$ cat src/rtl/lcd_frame_writer.sv
// LCD frame writer: PPU pixel stream into a double-buffered frame buffer.
// Display bank flips only when a complete, clean frame was written.
module lcd_frame_writer #(
    parameter int WIDTH  = 160,
    parameter int HEIGHT = 144,
    parameter int ADDR_W = 16
) (
    input  logic              clk_in,
    input  logic              rst_in,
    input  logic              lcd_on_in,
    input  logic [1:0]        pixel_in,
    input  logic              pixel_valid_in,
    input  logic              hblank_in,
    input  logic              vblank_in,
    output logic [ADDR_W-1:0] wr_addr_out,
    output logic [1:0]        wr_data_out,
    output logic              wr_en_out,
    output logic              disp_bank_out,
    output logic              frame_done_out,
    output logic [7:0]        frame_count_out,
    output logic              frame_err_out
);

    typedef enum logic [1:0] {
        S_SYNC   = 2'd0,
        S_DRAW   = 2'd1,
        S_VBLANK = 2'd2
    } state_t;

    localparam logic [7:0]        W8       = 8'(WIDTH);
    localparam logic [7:0]        H8       = 8'(HEIGHT);
    localparam logic [ADDR_W-1:0] BANK_OFF = ADDR_W'(WIDTH * HEIGHT);

    // y*WIDTH as a sum of shifted copies of y, one per set bit of WIDTH
    function automatic logic [ADDR_W-1:0] line_base(input logic [7:0] y);
        logic [ADDR_W-1:0] acc;
        acc = '0;
        for (int i = 0; i < 16; i++) begin
            if (WIDTH[i]) acc = acc + (ADDR_W'(y) << i);
        end
        return acc;
    endfunction

    state_t            state_q, state_d;
    logic [7:0]        x_q, x_d, y_q, y_d;
    logic              bad_q, bad_d;
    logic              hb_prev_q, hb_prev_d, vb_prev_q, vb_prev_d;
    logic              disp_q, disp_d;
    logic              done_q, done_d;
    logic [7:0]        count_q, count_d;
    logic              err_q, err_d;
    logic              wr_en_q, wr_en_d;
    logic [ADDR_W-1:0] wr_addr_q, wr_addr_d;
    logic [1:0]        wr_data_q, wr_data_d;

    logic              hb_rise, vb_rise, vb_fall;
    logic              accept, drop;
    logic [7:0]        x_px;
    logic [ADDR_W-1:0] pix_addr;

    assign hb_rise = hblank_in & ~hb_prev_q;
    assign vb_rise = vblank_in & ~vb_prev_q;
    assign vb_fall = ~vblank_in & vb_prev_q;

    assign accept = lcd_on_in && (state_q == S_DRAW) && pixel_valid_in
                    && (x_q < W8) && (y_q < H8);
    assign drop   = lcd_on_in && (state_q == S_DRAW) && pixel_valid_in
                    && !accept;
    assign x_px   = accept ? x_q + 8'd1 : x_q;

    // write bank is always the one not being displayed
    assign pix_addr = (disp_q ? '0 : BANK_OFF) + line_base(y_q)
                      + ADDR_W'(x_q);

    // FSM state register
    always_ff @(posedge clk_in or posedge rst_in) begin
        if (rst_in) state_q <= S_SYNC;
        else        state_q <= state_d;
    end

    // FSM next state; display-off forces resynchronisation
    always_comb begin
        state_d = state_q;
        if (!lcd_on_in) begin
            state_d = S_SYNC;
        end else begin
            unique case (state_q)
                S_SYNC:   if (vb_fall) state_d = S_DRAW;
                S_DRAW:   if (vb_rise) state_d = S_VBLANK;
                S_VBLANK: if (vb_fall) state_d = S_DRAW;
                default:  state_d = S_SYNC;
            endcase
        end
    end

    // FSM outputs: pixel writes, line/frame bookkeeping and commit
    always_comb begin
        x_d       = x_q;
        y_d       = y_q;
        bad_d     = bad_q;
        disp_d    = disp_q;
        done_d    = 1'b0;
        count_d   = count_q;
        err_d     = err_q;
        wr_en_d   = 1'b0;
        wr_addr_d = wr_addr_q;
        wr_data_d = wr_data_q;
        hb_prev_d = hblank_in;
        vb_prev_d = vblank_in;
        if (lcd_on_in) begin
            if (state_q == S_DRAW) begin
                if (accept) begin
                    wr_en_d   = 1'b1;
                    wr_addr_d = pix_addr;
                    wr_data_d = pixel_in;
                    x_d       = x_px;
                end
                if (drop) bad_d = 1'b1;
                // a pixel in the same cycle still belongs to this line
                if (hb_rise) begin
                    if (x_px != W8) bad_d = 1'b1;
                    x_d = 8'd0;
                    if (y_q < H8) y_d = y_q + 8'd1;
                end
                if (vb_rise) begin
                    if ((y_d == H8) && !bad_d) begin
                        disp_d  = ~disp_q;
                        done_d  = 1'b1;
                        count_d = count_q + 8'd1;
                    end else begin
                        err_d = 1'b1;
                    end
                end
            end else if (vb_fall) begin
                x_d   = 8'd0;
                y_d   = 8'd0;
                bad_d = 1'b0;
            end
        end
    end

    // datapath and status registers
    always_ff @(posedge clk_in or posedge rst_in) begin
        if (rst_in) begin
            x_q       <= 8'd0;
            y_q       <= 8'd0;
            bad_q     <= 1'b0;
            hb_prev_q <= 1'b0;
            vb_prev_q <= 1'b0;
            disp_q    <= 1'b0;
            done_q    <= 1'b0;
            count_q   <= 8'd0;
            err_q     <= 1'b0;
            wr_en_q   <= 1'b0;
            wr_addr_q <= '0;
            wr_data_q <= 2'd0;
        end else begin
            x_q       <= x_d;
            y_q       <= y_d;
            bad_q     <= bad_d;
            hb_prev_q <= hb_prev_d;
            vb_prev_q <= vb_prev_d;
            disp_q    <= disp_d;
            done_q    <= done_d;
            count_q   <= count_d;
            err_q     <= err_d;
            wr_en_q   <= wr_en_d;
            wr_addr_q <= wr_addr_d;
            wr_data_q <= wr_data_d;
        end
    end

    assign wr_addr_out     = wr_addr_q;
    assign wr_data_out     = wr_data_q;
    assign wr_en_out       = wr_en_q;
    assign disp_bank_out   = disp_q;
    assign frame_done_out  = done_q;
    assign frame_count_out = count_q;
    assign frame_err_out   = err_q;

endmodule
$ cat config.mk
export PLATFORM = asap7
export DESIGN_NAME = lcd_frame_writer
export DESIGN_NICKNAME = d
export VERILOG_FILES = /design/src/rtl/lcd_frame_writer.sv
export SDC_FILE = /design/constraint.sdc
export NUM_CORES = 1
export LEC_CHECK = 0
export BUFFER_PORTS_ARGS = -buffer_cell BUFx2_ASAP7_75t_R
export CAP_MARGIN = 20
export CORE_ASPECT_RATIO = 0.9
export CORE_MARGIN = 2.5
export CORE_UTILIZATION = 64
export CORNER = BC
export CTS_CLUSTER_DIAMETER = 5
export DETAILED_ROUTE_END_ITERATION = 16
export GPL_TIMING_DRIVEN = 0
export PLACE_DENSITY = 0.88
export REMOVE_ABC_BUFFERS = 1
export SLEW_MARGIN = 20
export SYNTH_ARGS = -nofsm -noshare
export SYNTH_HDL_FRONTEND = slang
export SYNTH_SLANG_ARGS = --single-unit
$ cat constraint.sdc
# times in ps, capacitances in fF
create_clock -name clk_in -period 945 [get_ports clk_in]
set_input_delay 94.5 -clock clk_in [delete_from_list [all_inputs] [get_ports clk_in]]
set_output_delay 94.5 -clock clk_in [all_outputs]
set_load 1 [all_outputs]
==> flow_metrics.py, run 1 <==
metrics = {
    "drt": {
        "num_vias": 3184,
        "drc_errors": 0,
        "drt-wirelength-per-cell_um": 1.76,
        "drt_iter0_markers": 72,
        "routed_wl_um": 845,
        "drtPass1Iterations": 4,
        "drt-vias-per-instance": 6.65,
        "ant_nets": 0,
    },
    "cts": {
        "cts_tree": "done",
        "cts.clk_slew.worst_paths_ps": 34,
        "postCtsSetupBuffers": 0,
        "htreeDepth": 2,
        "clock_sinks": 51,
        "clockBufferDepth": 2,
        "cts-hold-fix-buffers": 0,
        "cts-root-buf": "BUFx2",
        "clock_latency_ps": 44,
        "cts_buffers": 5,
        "cts_resized": 0,
    },
    "floorplanning": {
        "die_h_um": 13.2,
        "die_w_um": 14.1,
        "start_util_pct": 67.3,
        "core_sq_um": 70.6,
        "die_area_sq_um": 186,
        "pin_count": 38,
        "rows": 29,
    },
    "critical_path": {
        "path_cells": "INVx1 > FAx1 > OA211x2 > AOI211x1 > AO21x1 > AO21x1 > AND3x1 > OA211x2 > FAx1 > OA21x2",
        "worst-endpoint-arrival_ps": 455,
        "cp.required_ps": 976,
        "path_class": "register to register",
        "cp-startpoint": "disp_bank_out$_DFFE_PP0P_",
        "cp_top_family": "compound AO/OA/AOI/OAI gates",
        "r2r-start": "disp_bank_out$_DFFE_PP0P_",
        "regToRegSetupSlack_ps": 521,
        "cp.buffers_inverters": 1,
        "path_max_fanout": 8,
        "worstRegToRegCells": 10,
        "slowest_delay_ps": 107,
        "end_kind": "register",
        "crit_path_end": "wr_addr_out[14]$_DFFE_PP0P_",
        "cp_slowest_cell": "FAx1",
        "path_depth": 10,
        "timing.rr.end": "wr_addr_out[14]$_DFFE_PP0P_",
        "start_kind": "register",
    },
    "power": {
        "pwr_density_cell_mw_per_mm2": 3350,
        "power.leakage_nw": 26.9,
        "ir_drop_v": 0.00113,
    },
    "global_routing": {
        "grt_overflow": 0,
        "grt_pass1_vias": 2897,
        "gr-usage-all-layers_pct": 5.48,
        "grt_max_degree": 52,
        "grt_pass1_wl_um": 1360,
    },
    "synthesis": {
        "synthAdderAreaFrac_pct": 3.84,
        "synth_ff_type": "DFFASRHQNx1",
        "synthSimpleGateAreaFrac_pct": 21.0,
        "synthCells": 341,
        "yosys.area.top_type": "DFFASRHQNx1",
        "synth.area.top_cells": "DFFASRHQNx1 (41%), INVx1 (5.2%), XNOR2x2 (5.1%)",
        "async_flop_share_pct": 100,
        "syn_area_sq_um": 47.5,
        "ys_warn_count": 1,
        "avgSynthCellArea_sq_um": 0.139,
        "synthXorXnorAreaFrac_pct": 6.81,
        "ys_seq_elements": 51,
        "ys_seq_area_share_pct": 40.7,
        "synth_compound_area_share_pct": 19.5,
        "synth_comb_area_leader": "simple AND/OR/NAND/NOR gates",
        "ys_types": 40,
        "synth_top_area_share_pct": 40.7,
    },
    "worst_hold_path": {
        "whs_path_depth": 1,
        "hp-class": "register to register",
    },
    "sta": {
        "hold_viol": 0,
        "timing.slew.headroom_pct": 45.0,
        "slew_violations": 0,
        "finalSetupTns_ps": 0,
        "min_period_over_period_pct": 44.8,
        "setup_violations": 0,
        "skew_ps": 5.14,
        "fin_crit_ps": 424,
        "rsz0062_at_grt": "no",
        "tightest_slew_ps": 176,
        "clock.fmax_mhz": 2360,
    },
    "run": {
        "drv_cap": 0,
    },
    "placed_design": {
        "port_buffers": 37,
        "place_area_sq_um": 52.9,
        "dp_cells": 471,
        "gp_congestion": 0.548,
        "hpwl_um": 649,
    },
    "finish": {
        "syn_to_final_growth_pct": 12.6,
        "final_nets": 435,
        "finalNonFillerCells": 479,
        "stdcell_area_sq_um": 53.5,
        "drive_above_1_share_pct": 29.2,
        "antennaDiodeCount": 0,
    },
    "outcome": {
        "status": "completed",
    },
}
[layer usage]
layer	wire length, um	part of all wire, %	global-route usage (%)
M6	0	0	0
M3	426	50	11.0
M7	0	0	0
M2	311	37	12.5
M5	13	1.5	1.09
M4	93	11	1.87
[final cells by class]
type                    instances  area [sq um]
repair buffers                 37          2.70
clock inverters                 2         0.190
flip-flops and latches         51          19.3
clock buffers                   6         0.437
tie cells                      51          2.23
fillers                       365          17.1
inverters                      58          2.64
well taps                      58          1.69
multi-input cells             216          24.3
[per-stage QoR]
step / power [mW] / worst slack [ps] / hold WS (ps) / utilization, %
after floorplan: 0.127 / 564 / 37.3 / -
after global placement: 0.144 / 539 / 38.4 / 74.9
after detailed placement: 0.145 / 530 / 39.9 / 74.9
after CTS: 0.182 / 524 / 39.8 / 75.8
after global routing: 0.187 / 509 / 40.8 / 75.8
final: 0.180 / 521 / 39.7 / 75.8
[placed cells by master (no fill, tap or decap), types with 2 or more instances in the layout]
cell type	Yosys	final
XOR2x2	3	3
AND5x1	2	2
INVx1	56	55
DFFASRHQNx1	51	51
OA21x2	22	22
NAND2x1	25	25
OA211x2	2	2
AO221x1	2	2
OR4x1	10	10
FAx1	7	7
AOI21x1	3	3
AO21x1	25	25
OR5x1	2	2
AOI221x1	2	2
NOR2x1	10	10
BUFx2	13	43
INVx5	1	2
XNOR2x2	15	15
AND4x1	13	13
AOI211x1	3	3
XNOR2x1	2	2
AND2x2	12	12
MAJx2	3	3
OR2x2	12	12
OR3x1	8	8
TIEHIx1	1	51
OAI21x1	10	10
AO31x2	4	4
AND3x1	9	9
AO32x1	2	2
OAI22x1	2	2
[state kept, by name (all words and copies together) (netlist names), 2 cells and up]
| name | count |
|---|---|
| wr_addr_out | 16 |
| frame_count_out | 8 |
| x_q | 8 |
| y_q | 8 |
| state_q | 2 |
| wr_data_out | 2 |
[cells in the mapped netlist (2+ instances only)]
| cell type | n |
|---|---|
| AND2x2 | 12 |
| AND3x1 | 9 |
| AND4x1 | 13 |
| AND5x1 | 2 |
| AO21x1 | 25 |
| AO221x1 | 2 |
| AO31x2 | 4 |
| AO32x1 | 2 |
| AOI211x1 | 3 |
| AOI21x1 | 3 |
| AOI221x1 | 2 |
| BUFx2 | 13 |
| DFFASRHQNx1 | 51 |
| FAx1 | 7 |
| INVx1 | 56 |
| MAJx2 | 3 |
| NAND2x1 | 25 |
| NOR2x1 | 10 |
| OA211x2 | 2 |
| OA21x2 | 22 |
| OAI21x1 | 10 |
| OAI22x1 | 2 |
| OR2x2 | 12 |
| OR3x1 | 8 |
| OR4x1 | 10 |
| OR5x1 | 2 |
| XNOR2x1 | 2 |
| XNOR2x2 | 15 |
| XOR2x2 | 3 |
[worst min-delay path by stage]
stage                                  from  slack [ps]                 to
after floorplan           bad_q$_DFFE_PP0P_          37  bad_q$_DFFE_PP0P_
after global placement    bad_q$_DFFE_PP0P_          38  bad_q$_DFFE_PP0P_
after detailed placement  bad_q$_DFFE_PP0P_          40  bad_q$_DFFE_PP0P_
after CTS                 bad_q$_DFFE_PP0P_          40  bad_q$_DFFE_PP0P_
after global routing      bad_q$_DFFE_PP0P_          41  bad_q$_DFFE_PP0P_
final                     bad_q$_DFFE_PP0P_          40  bad_q$_DFFE_PP0P_
[kinds of logic (layout without fill, tap and decap cells)]
logic type,Yosys count,after routing
buffers and inverters,73,103
adders and majority gates,10,10
DFF,51,51
and+or+nand+nor,106,106
AOI/OAI and AO/OA,80,80
other,1,51
xor gates and xnor gates,20,20
[where the power goes]
part / leakage, nW / total (mW) / internal (mW) / switching, mW
Sequential: 5.59 / 0.0860 / 0.0780 / 0.00801
Combinational: 20.9 / 0.0563 / 0.0301 / 0.0262
Clock: 0.408 / 0.0372 / 0.0104 / 0.0269
Note: power is estimated with default switching activity, not from simulation.
==> inputs of run 2 (changes only) <==
- CORE_UTILIZATION: 64 -> 60
- PLACE_DENSITY: 0.88 -> 0.84
- clock period: 945 -> 410 ps (I/O delays scaled with it)
==> run 2 against run 1 <==
  * Power is 130% higher
  * Via count is 1.4% higher
  * First-iteration DRC count grew 53%
  * Cell area grew 0.82%
  * Sequential share of layout area decreased by 0.29 points
  * Count of clock-buffer cells in the layout unchanged
  * Clock skew up 0.57 ps
  * Register-to-register slack lost 490 ps
  * Clock power up 140%
  * Sequential power is 130% higher
  * Hold slack got worse by 35 ps
  * Largest power group unchanged
  * Highest routed layer unchanged
==> flow_metrics.py, run 2 (synthesis results as in run 1) <==
metrics = {
    "outcome": {
        "status": "completed",
    },
    "critical_path": {
        "regToRegSetupSlack_ps": 27,
        "slowest_delay_ps": 93,
        "start_kind": "register",
        "path_max_fanout": 8,
        "cp_slowest_cell": "FAx1",
        "path_class": "register to register",
        "end_kind": "register",
        "worst-endpoint-arrival_ps": 414,
        "cp.required_ps": 441,
        "path_cells": "FAx1 > AND2x2 > FAx1 > INVx1 > AO21x1 > AO221x1 > MAJx2 > MAJx2 > XNOR2x2 > OA21x2",
    },
    "finish": {
        "finalNonFillerCells": 485,
        "antennaDiodeCount": 0,
        "register_area_sq_um": 19.3,
        "multiInputGateArea_sq_um": 24.3,
        "final_nets": 439,
        "fillCellCount": 430,
        "largest_reg_flops": 16,
        "drive_above_1_share_pct": 29.9,
        "layout_common_cells": "INVx1 (55), DFFASRHQNx1 (51), TIEHIx1 (51)",
        "mostFrequentLayoutCell": "INVx1",
        "utilization_pct": 71.3,
        "syn_to_final_growth_pct": 13.6,
    },
    "placed_design": {
        "dp_cells": 473,
        "gp_congestion": 0.552,
        "hpwl_um": 651,
        "port_buffers": 37,
    },
    "power": {
        "p_seq_share_pct": 47.6,
        "ir_drop_v": 0.00205,
        "p_clk_share_pct": 21.1,
        "pwr-share-comb_pct": 31.3,
        "p_total_uw": 417,
        "swShare_pct": 34.5,
        "internal_power_uw": 273,
        "pwr_density_cell_mw_per_mm2": 7730,
        "switching_power_uw": 144,
        "power.leakage_nw": 27.3,
    },
    "drt": {
        "routed_wl_um": 854,
        "drt_iter0_markers": 110,
        "drtPass1Iterations": 4,
        "num_vias": 3229,
        "ant_nets": 0,
        "drt-wirelength-per-cell_um": 1.76,
        "drc_errors": 0,
        "drt-vias-per-instance": 6.66,
    },
    "sta": {
        "min_period_over_period_pct": 93.4,
        "skew_ps": 5.71,
        "finalSetupTns_ps": 0,
        "slew_violations": 0,
        "setup_violations": 0,
        "rsz0062_at_grt": "no",
        "fin_crit_ps": 383,
        "tightest_slew_ps": 185,
        "hold_viol": 0,
        "clock.fmax_mhz": 2610,
        "timing.slew.headroom_pct": 42.1,
    },
    "global_routing": {
        "grt_pass1_wl_um": 1380,
        "grt_overflow": 0,
        "grt_pass1_vias": 2928,
        "gr-usage-all-layers_pct": 5.30,
        "grt_max_degree": 52,
    },
    "cts": {
        "htreeDepth": 2,
        "cts_resized": 0,
        "cts.clk_slew.worst_paths_ps": 35,
        "clock_latency_ps": 45,
        "clock_sinks": 51,
        "cts-root-buf": "BUFx2",
        "cts_tree": "done",
        "cts_buffers": 5,
        "clockBufferDepth": 2,
    },
    "floorplanning": {
        "die_w_um": 14.4,
        "rows": 30,
        "die_h_um": 13.4,
        "pin_count": 38,
        "core_sq_um": 75.7,
        "die_area_sq_um": 193,
        "start_util_pct": 62.8,
    },
    "run": {
        "drv_cap": 0,
    },
    "worst_hold_path": {
        "hp-class": "primary input to register",
    },
}
## run 2: critical path, delay by kind of cell, from the launching register on
kind,cells,cell delay (ps)
buffers and inverters,1,17
xor gates and xnor gates,1,21
AOI/OAI and AO/OA,3,61
and+or+nand+nor,1,33
adders and majority gates,4,160
DFF,1,76
## run 2: power by group through the flow
stage	Clock (mW)	Sequential, mW	Combinational, mW
3_3_place_gp	0	0.203	0.130
2_1_floorplan	0	0.201	0.0925
6_report	0.0879	0.198	0.131
3_5_place_dp	0	0.203	0.132
5_1_grt	0.0933	0.200	0.139
4_1_cts	0.0881	0.198	0.133
## run 2: worst paths after layout
check | from | end | cells after the start
max | y_q[2]$_DFFE_PP0P_ | wr_addr_out[13]$_DFFE_PP0P_ | 10
min | hblank_in | hb_prev_q$_DFF_PP0_ | 2
max reg2reg | y_q[2]$_DFFE_PP0P_ | wr_addr_out[13]$_DFFE_PP0P_ | 10
min reg2reg | bad_q$_DFFE_PP0P_ | bad_q$_DFFE_PP0P_ | 1
max in group asynchronous | rst_in | y_q[7]$_DFFE_PP0P_ | 2
min in group asynchronous | rst_in | wr_data_out[0]$_DFFE_PP0P_ | 2
## run 2: what timing repair did
item / in CTS / in global routing
setup buffers: 2 / 0
endpoints found under the hold margin: 2 / 0
setup endpoints to repair: 1 / 0
hold buffers: 2 / 0
## run 2: area by class of cell
cell class                 instances  area share [%]
inverter                          58            4.89
tie                               51            4.13
timing repair buffer              41            5.70
sequential                        51            35.8
clock inverter                     2           0.351
clock buffer                       6           0.811
tap                               60            3.24
multi-input combinational        216            45.0
## run 2: layer usage
metal  wire length [um]  part of all wire [%]  up-vias  track usage (%)
M1                    -                     -     1232                -
M3                  425                    50      206             10.7
M2                  309                    36     1768             11.6
M5                   14                   1.6        0             1.11
M6                    0                     0        0                0
M4                  104                    12       23             2.23
M7                    0                     0        -                0
## run 2: per-stage QoR
step | instance area [sq um] | worst slack, ps | hold WS, ps
2_1_floorplan | 48.5 | 29.1 | 31.0
4_1_cts | 54.0 | 27.6 | 4.37
3_5_place_dp | 53.0 | -4.63 | 38.7
6_report | 54.0 | 27.2 | 4.64
5_1_grt | 54.0 | 10.7 | 2.59
3_3_place_gp | 52.9 | 4.03 | 38.5
==> inputs of run 3 (changes only) <==
--- a/config.mk
+++ b/config.mk
@@ -11,3 +11,3 @@
 export CORE_MARGIN = 2.5
-export CORE_UTILIZATION = 60
+export CORE_UTILIZATION = 45
 export CORNER = BC
@@ -16,5 +16,5 @@
 export GPL_TIMING_DRIVEN = 0
-export PLACE_DENSITY = 0.84
+export PLACE_DENSITY = 0.66
 export REMOVE_ABC_BUFFERS = 1
-export SLEW_MARGIN = 20
+export SLEW_MARGIN = 40
 export SYNTH_ARGS = -nofsm -noshare
--- a/constraint.sdc
+++ b/constraint.sdc
@@ -4,2 +4,2 @@
 set_output_delay 41 -clock clk_in [all_outputs]
-set_load 1 [all_outputs]
+set_load 10 [all_outputs]
==> run 3 against run 2 <==
  * Highest routed layer unchanged
  * Combinational power rose by 63%
  * Fmax rose by 2.5%
  * Hold slack better by 1.9 ps
  * Register-to-register slack improved by 9 ps
  * Global-route usage down 0.89 points
  * Wire length is 1.5% lower
  * Non-clock buffer count is the same
  * Core utilization is 18 points lower
  * Sequential power barely moved
  * Final cell count is 2.1% higher
  * Sequential cell count unchanged
==> flow_metrics.py, run 3 (synthesis results as in run 1) <==
metrics = {
    "outcome": {
        "status": "completed",
    },
    "sta": {
        "min_period_over_period_pct": 91.1,
        "setup_violations": 0,
        "rsz0062_at_grt": "no",
        "hold_viol": 0,
        "finalSetupTns_ps": 0,
        "clock.fmax_mhz": 2680,
        "fin_crit_ps": 373,
        "timing.slew.headroom_pct": 46.6,
        "hold_ws_ps": 6.58,
        "tightest_slew_ps": 171,
        "slew_violations": 0,
        "skew_ps": 4.59,
    },
    "critical_path": {
        "cp.required_ps": 443,
        "path_class": "register to register",
        "worst-endpoint-arrival_ps": 407,
        "end_kind": "register",
        "path_cells": "FAx1 > AND2x2 > FAx1 > INVx1 > AO21x1 > AO221x1 > MAJx2 > MAJx2 > XNOR2x2 > OA21x2",
        "regToRegSetupSlack_ps": 37,
        "path_max_fanout": 8,
        "cp_slowest_cell": "FAx1",
        "slowest_delay_ps": 91,
        "start_kind": "register",
    },
    "finish": {
        "largest_reg_flops": 16,
        "antennaDiodeCount": 0,
        "mostFrequentLayoutCell": "INVx1",
        "fillCellCount": 565,
        "layout_common_cells": "INVx1 (55), DFFASRHQNx1 (51), TIEHIx1 (51)",
        "utilization_pct": 53.5,
        "stdcell_area_sq_um": 54.3,
        "drive_above_1_share_pct": 29.9,
        "final_nets": 439,
        "syn_to_final_growth_pct": 14.4,
    },
    "power": {
        "internal_power_uw": 287,
        "power.leakage_nw": 27.4,
        "ir_drop_v": 0.00446,
        "swShare_pct": 43.9,
        "pwr_density_cell_mw_per_mm2": 9420,
        "pwr-share-comb_pct": 41.8,
        "p_seq_share_pct": 38.6,
        "switching_power_uw": 225,
        "p_clk_share_pct": 19.6,
    },
    "drt": {
        "num_vias": 3144,
        "drc_errors": 0,
        "drt-wirelength-per-cell_um": 1.70,
        "drt-vias-per-instance": 6.35,
        "ant_nets": 0,
        "drtPass1Iterations": 3,
        "drt_iter0_markers": 71,
        "routed_wl_um": 841,
    },
    "placed_design": {
        "port_buffers": 37,
        "hpwl_um": 622,
        "place_area_sq_um": 53.2,
        "gp_congestion": 0.543,
    },
    "global_routing": {
        "gr-usage-all-layers_pct": 4.41,
        "grt_overflow": 0,
        "grt_pass1_vias": 2813,
        "grt_max_degree": 52,
        "grt_pass1_wl_um": 1370,
    },
    "cts": {
        "clock_sinks": 51,
        "clock_latency_ps": 45,
        "clockBufferDepth": 2,
        "cts.clk_slew.worst_paths_ps": 22,
        "cts-root-buf": "BUFx4",
        "htreeDepth": 2,
        "cts_tree": "done",
        "cts_buffers": 5,
        "cts_resized": 0,
    },
    "floorplanning": {
        "die_area_sq_um": 233,
        "pin_count": 38,
        "die_h_um": 14.7,
        "rows": 35,
        "start_util_pct": 46.8,
        "core_sq_um": 102,
        "die_w_um": 15.8,
    },
    "run": {
        "drv_cap": 0,
    },
    "worst_hold_path": {
        "hp-class": "primary input to register",
    },
}
-- run 3: power groups by stage --
stage / combinational (mW) / clock (mW) / sequential [mW]
after floorplan: 0.177 / 0 / 0.201
after global placement: 0.215 / 0 / 0.203
after detailed placement: 0.216 / 0 / 0.203
after CTS: 0.217 / 0.103 / 0.198
after global routing: 0.223 / 0.108 / 0.199
final: 0.214 / 0.100 / 0.198
-- run 3: layout make-up --
cell class / count / area (sq um) / area share (%)
Timing Repair Buffer: 41 / 3.02 / 5.55
Tap cell: 70 / 2.04 / 3.76
Clock inverter: 2 / 0.190 / 0.349
Multi-Input combinational cell: 216 / 24.3 / 44.7
Clock buffer: 6 / 0.583 / 1.07
Inverter: 58 / 2.64 / 4.86
Tie cell: 51 / 2.23 / 4.11
Sequential cell: 51 / 19.3 / 35.6
-- run 3: path summary, 6_finish.rpt --
path / start / to / cells after the start
setup / recovery: y_q[2]$_DFFE_PP0P_ / wr_addr_out[13]$_DFFE_PP0P_ / 10
hold / removal: hblank_in / hb_prev_q$_DFF_PP0_ / 2
setup reg to reg: y_q[2]$_DFFE_PP0P_ / wr_addr_out[13]$_DFFE_PP0P_ / 10
hold reg to reg: bad_q$_DFFE_PP0P_ / bad_q$_DFFE_PP0P_ / 1
max in group asynchronous: rst_in / hb_prev_q$_DFF_PP0_ / 2
min in group asynchronous: rst_in / wr_en_out$_DFF_PP0_ / 2
-- run 3: critical path: cells and delay by family, from the launching register on --
| family | cells | cell delay [ps] |
|---|---|---|
| fa+ha+maj | 4 | 159 |
| compound gates | 3 | 60 |
| flops | 1 | 73 |
| buf+inv | 1 | 16 |
| xor+xnor | 1 | 21 |
| simple gates | 1 | 33 |
-- run 3: routing by layer --
| metal | global-route usage [%] | routed length (um) |
|---|---|---|
| M2 | 10.4 | 355 |
| M3 | 8.28 | 384 |
| M4 | 1.92 | 83 |
| M5 | 0.887 | 18 |
| M6 | 0 | 0 |
| M7 | 0 | 0 |
-- run 3: through the flow --
step,power [mW],cells,setup slack (ps)
finish,0.512,495,36.5
global route,0.530,495,22.3
CTS,0.518,495,35.1
detailed placement,0.419,483,-4.95
global placement,0.418,483,-0.244
floorplan,0.377,376,-9.15
-- run 3: repair_timing --
action                                 4_1_cts  5_1_grt
setup buffers                                2        0
endpoints found under the hold margin        2        0
setup endpoints to repair                    1        0
hold buffers                                 2        0
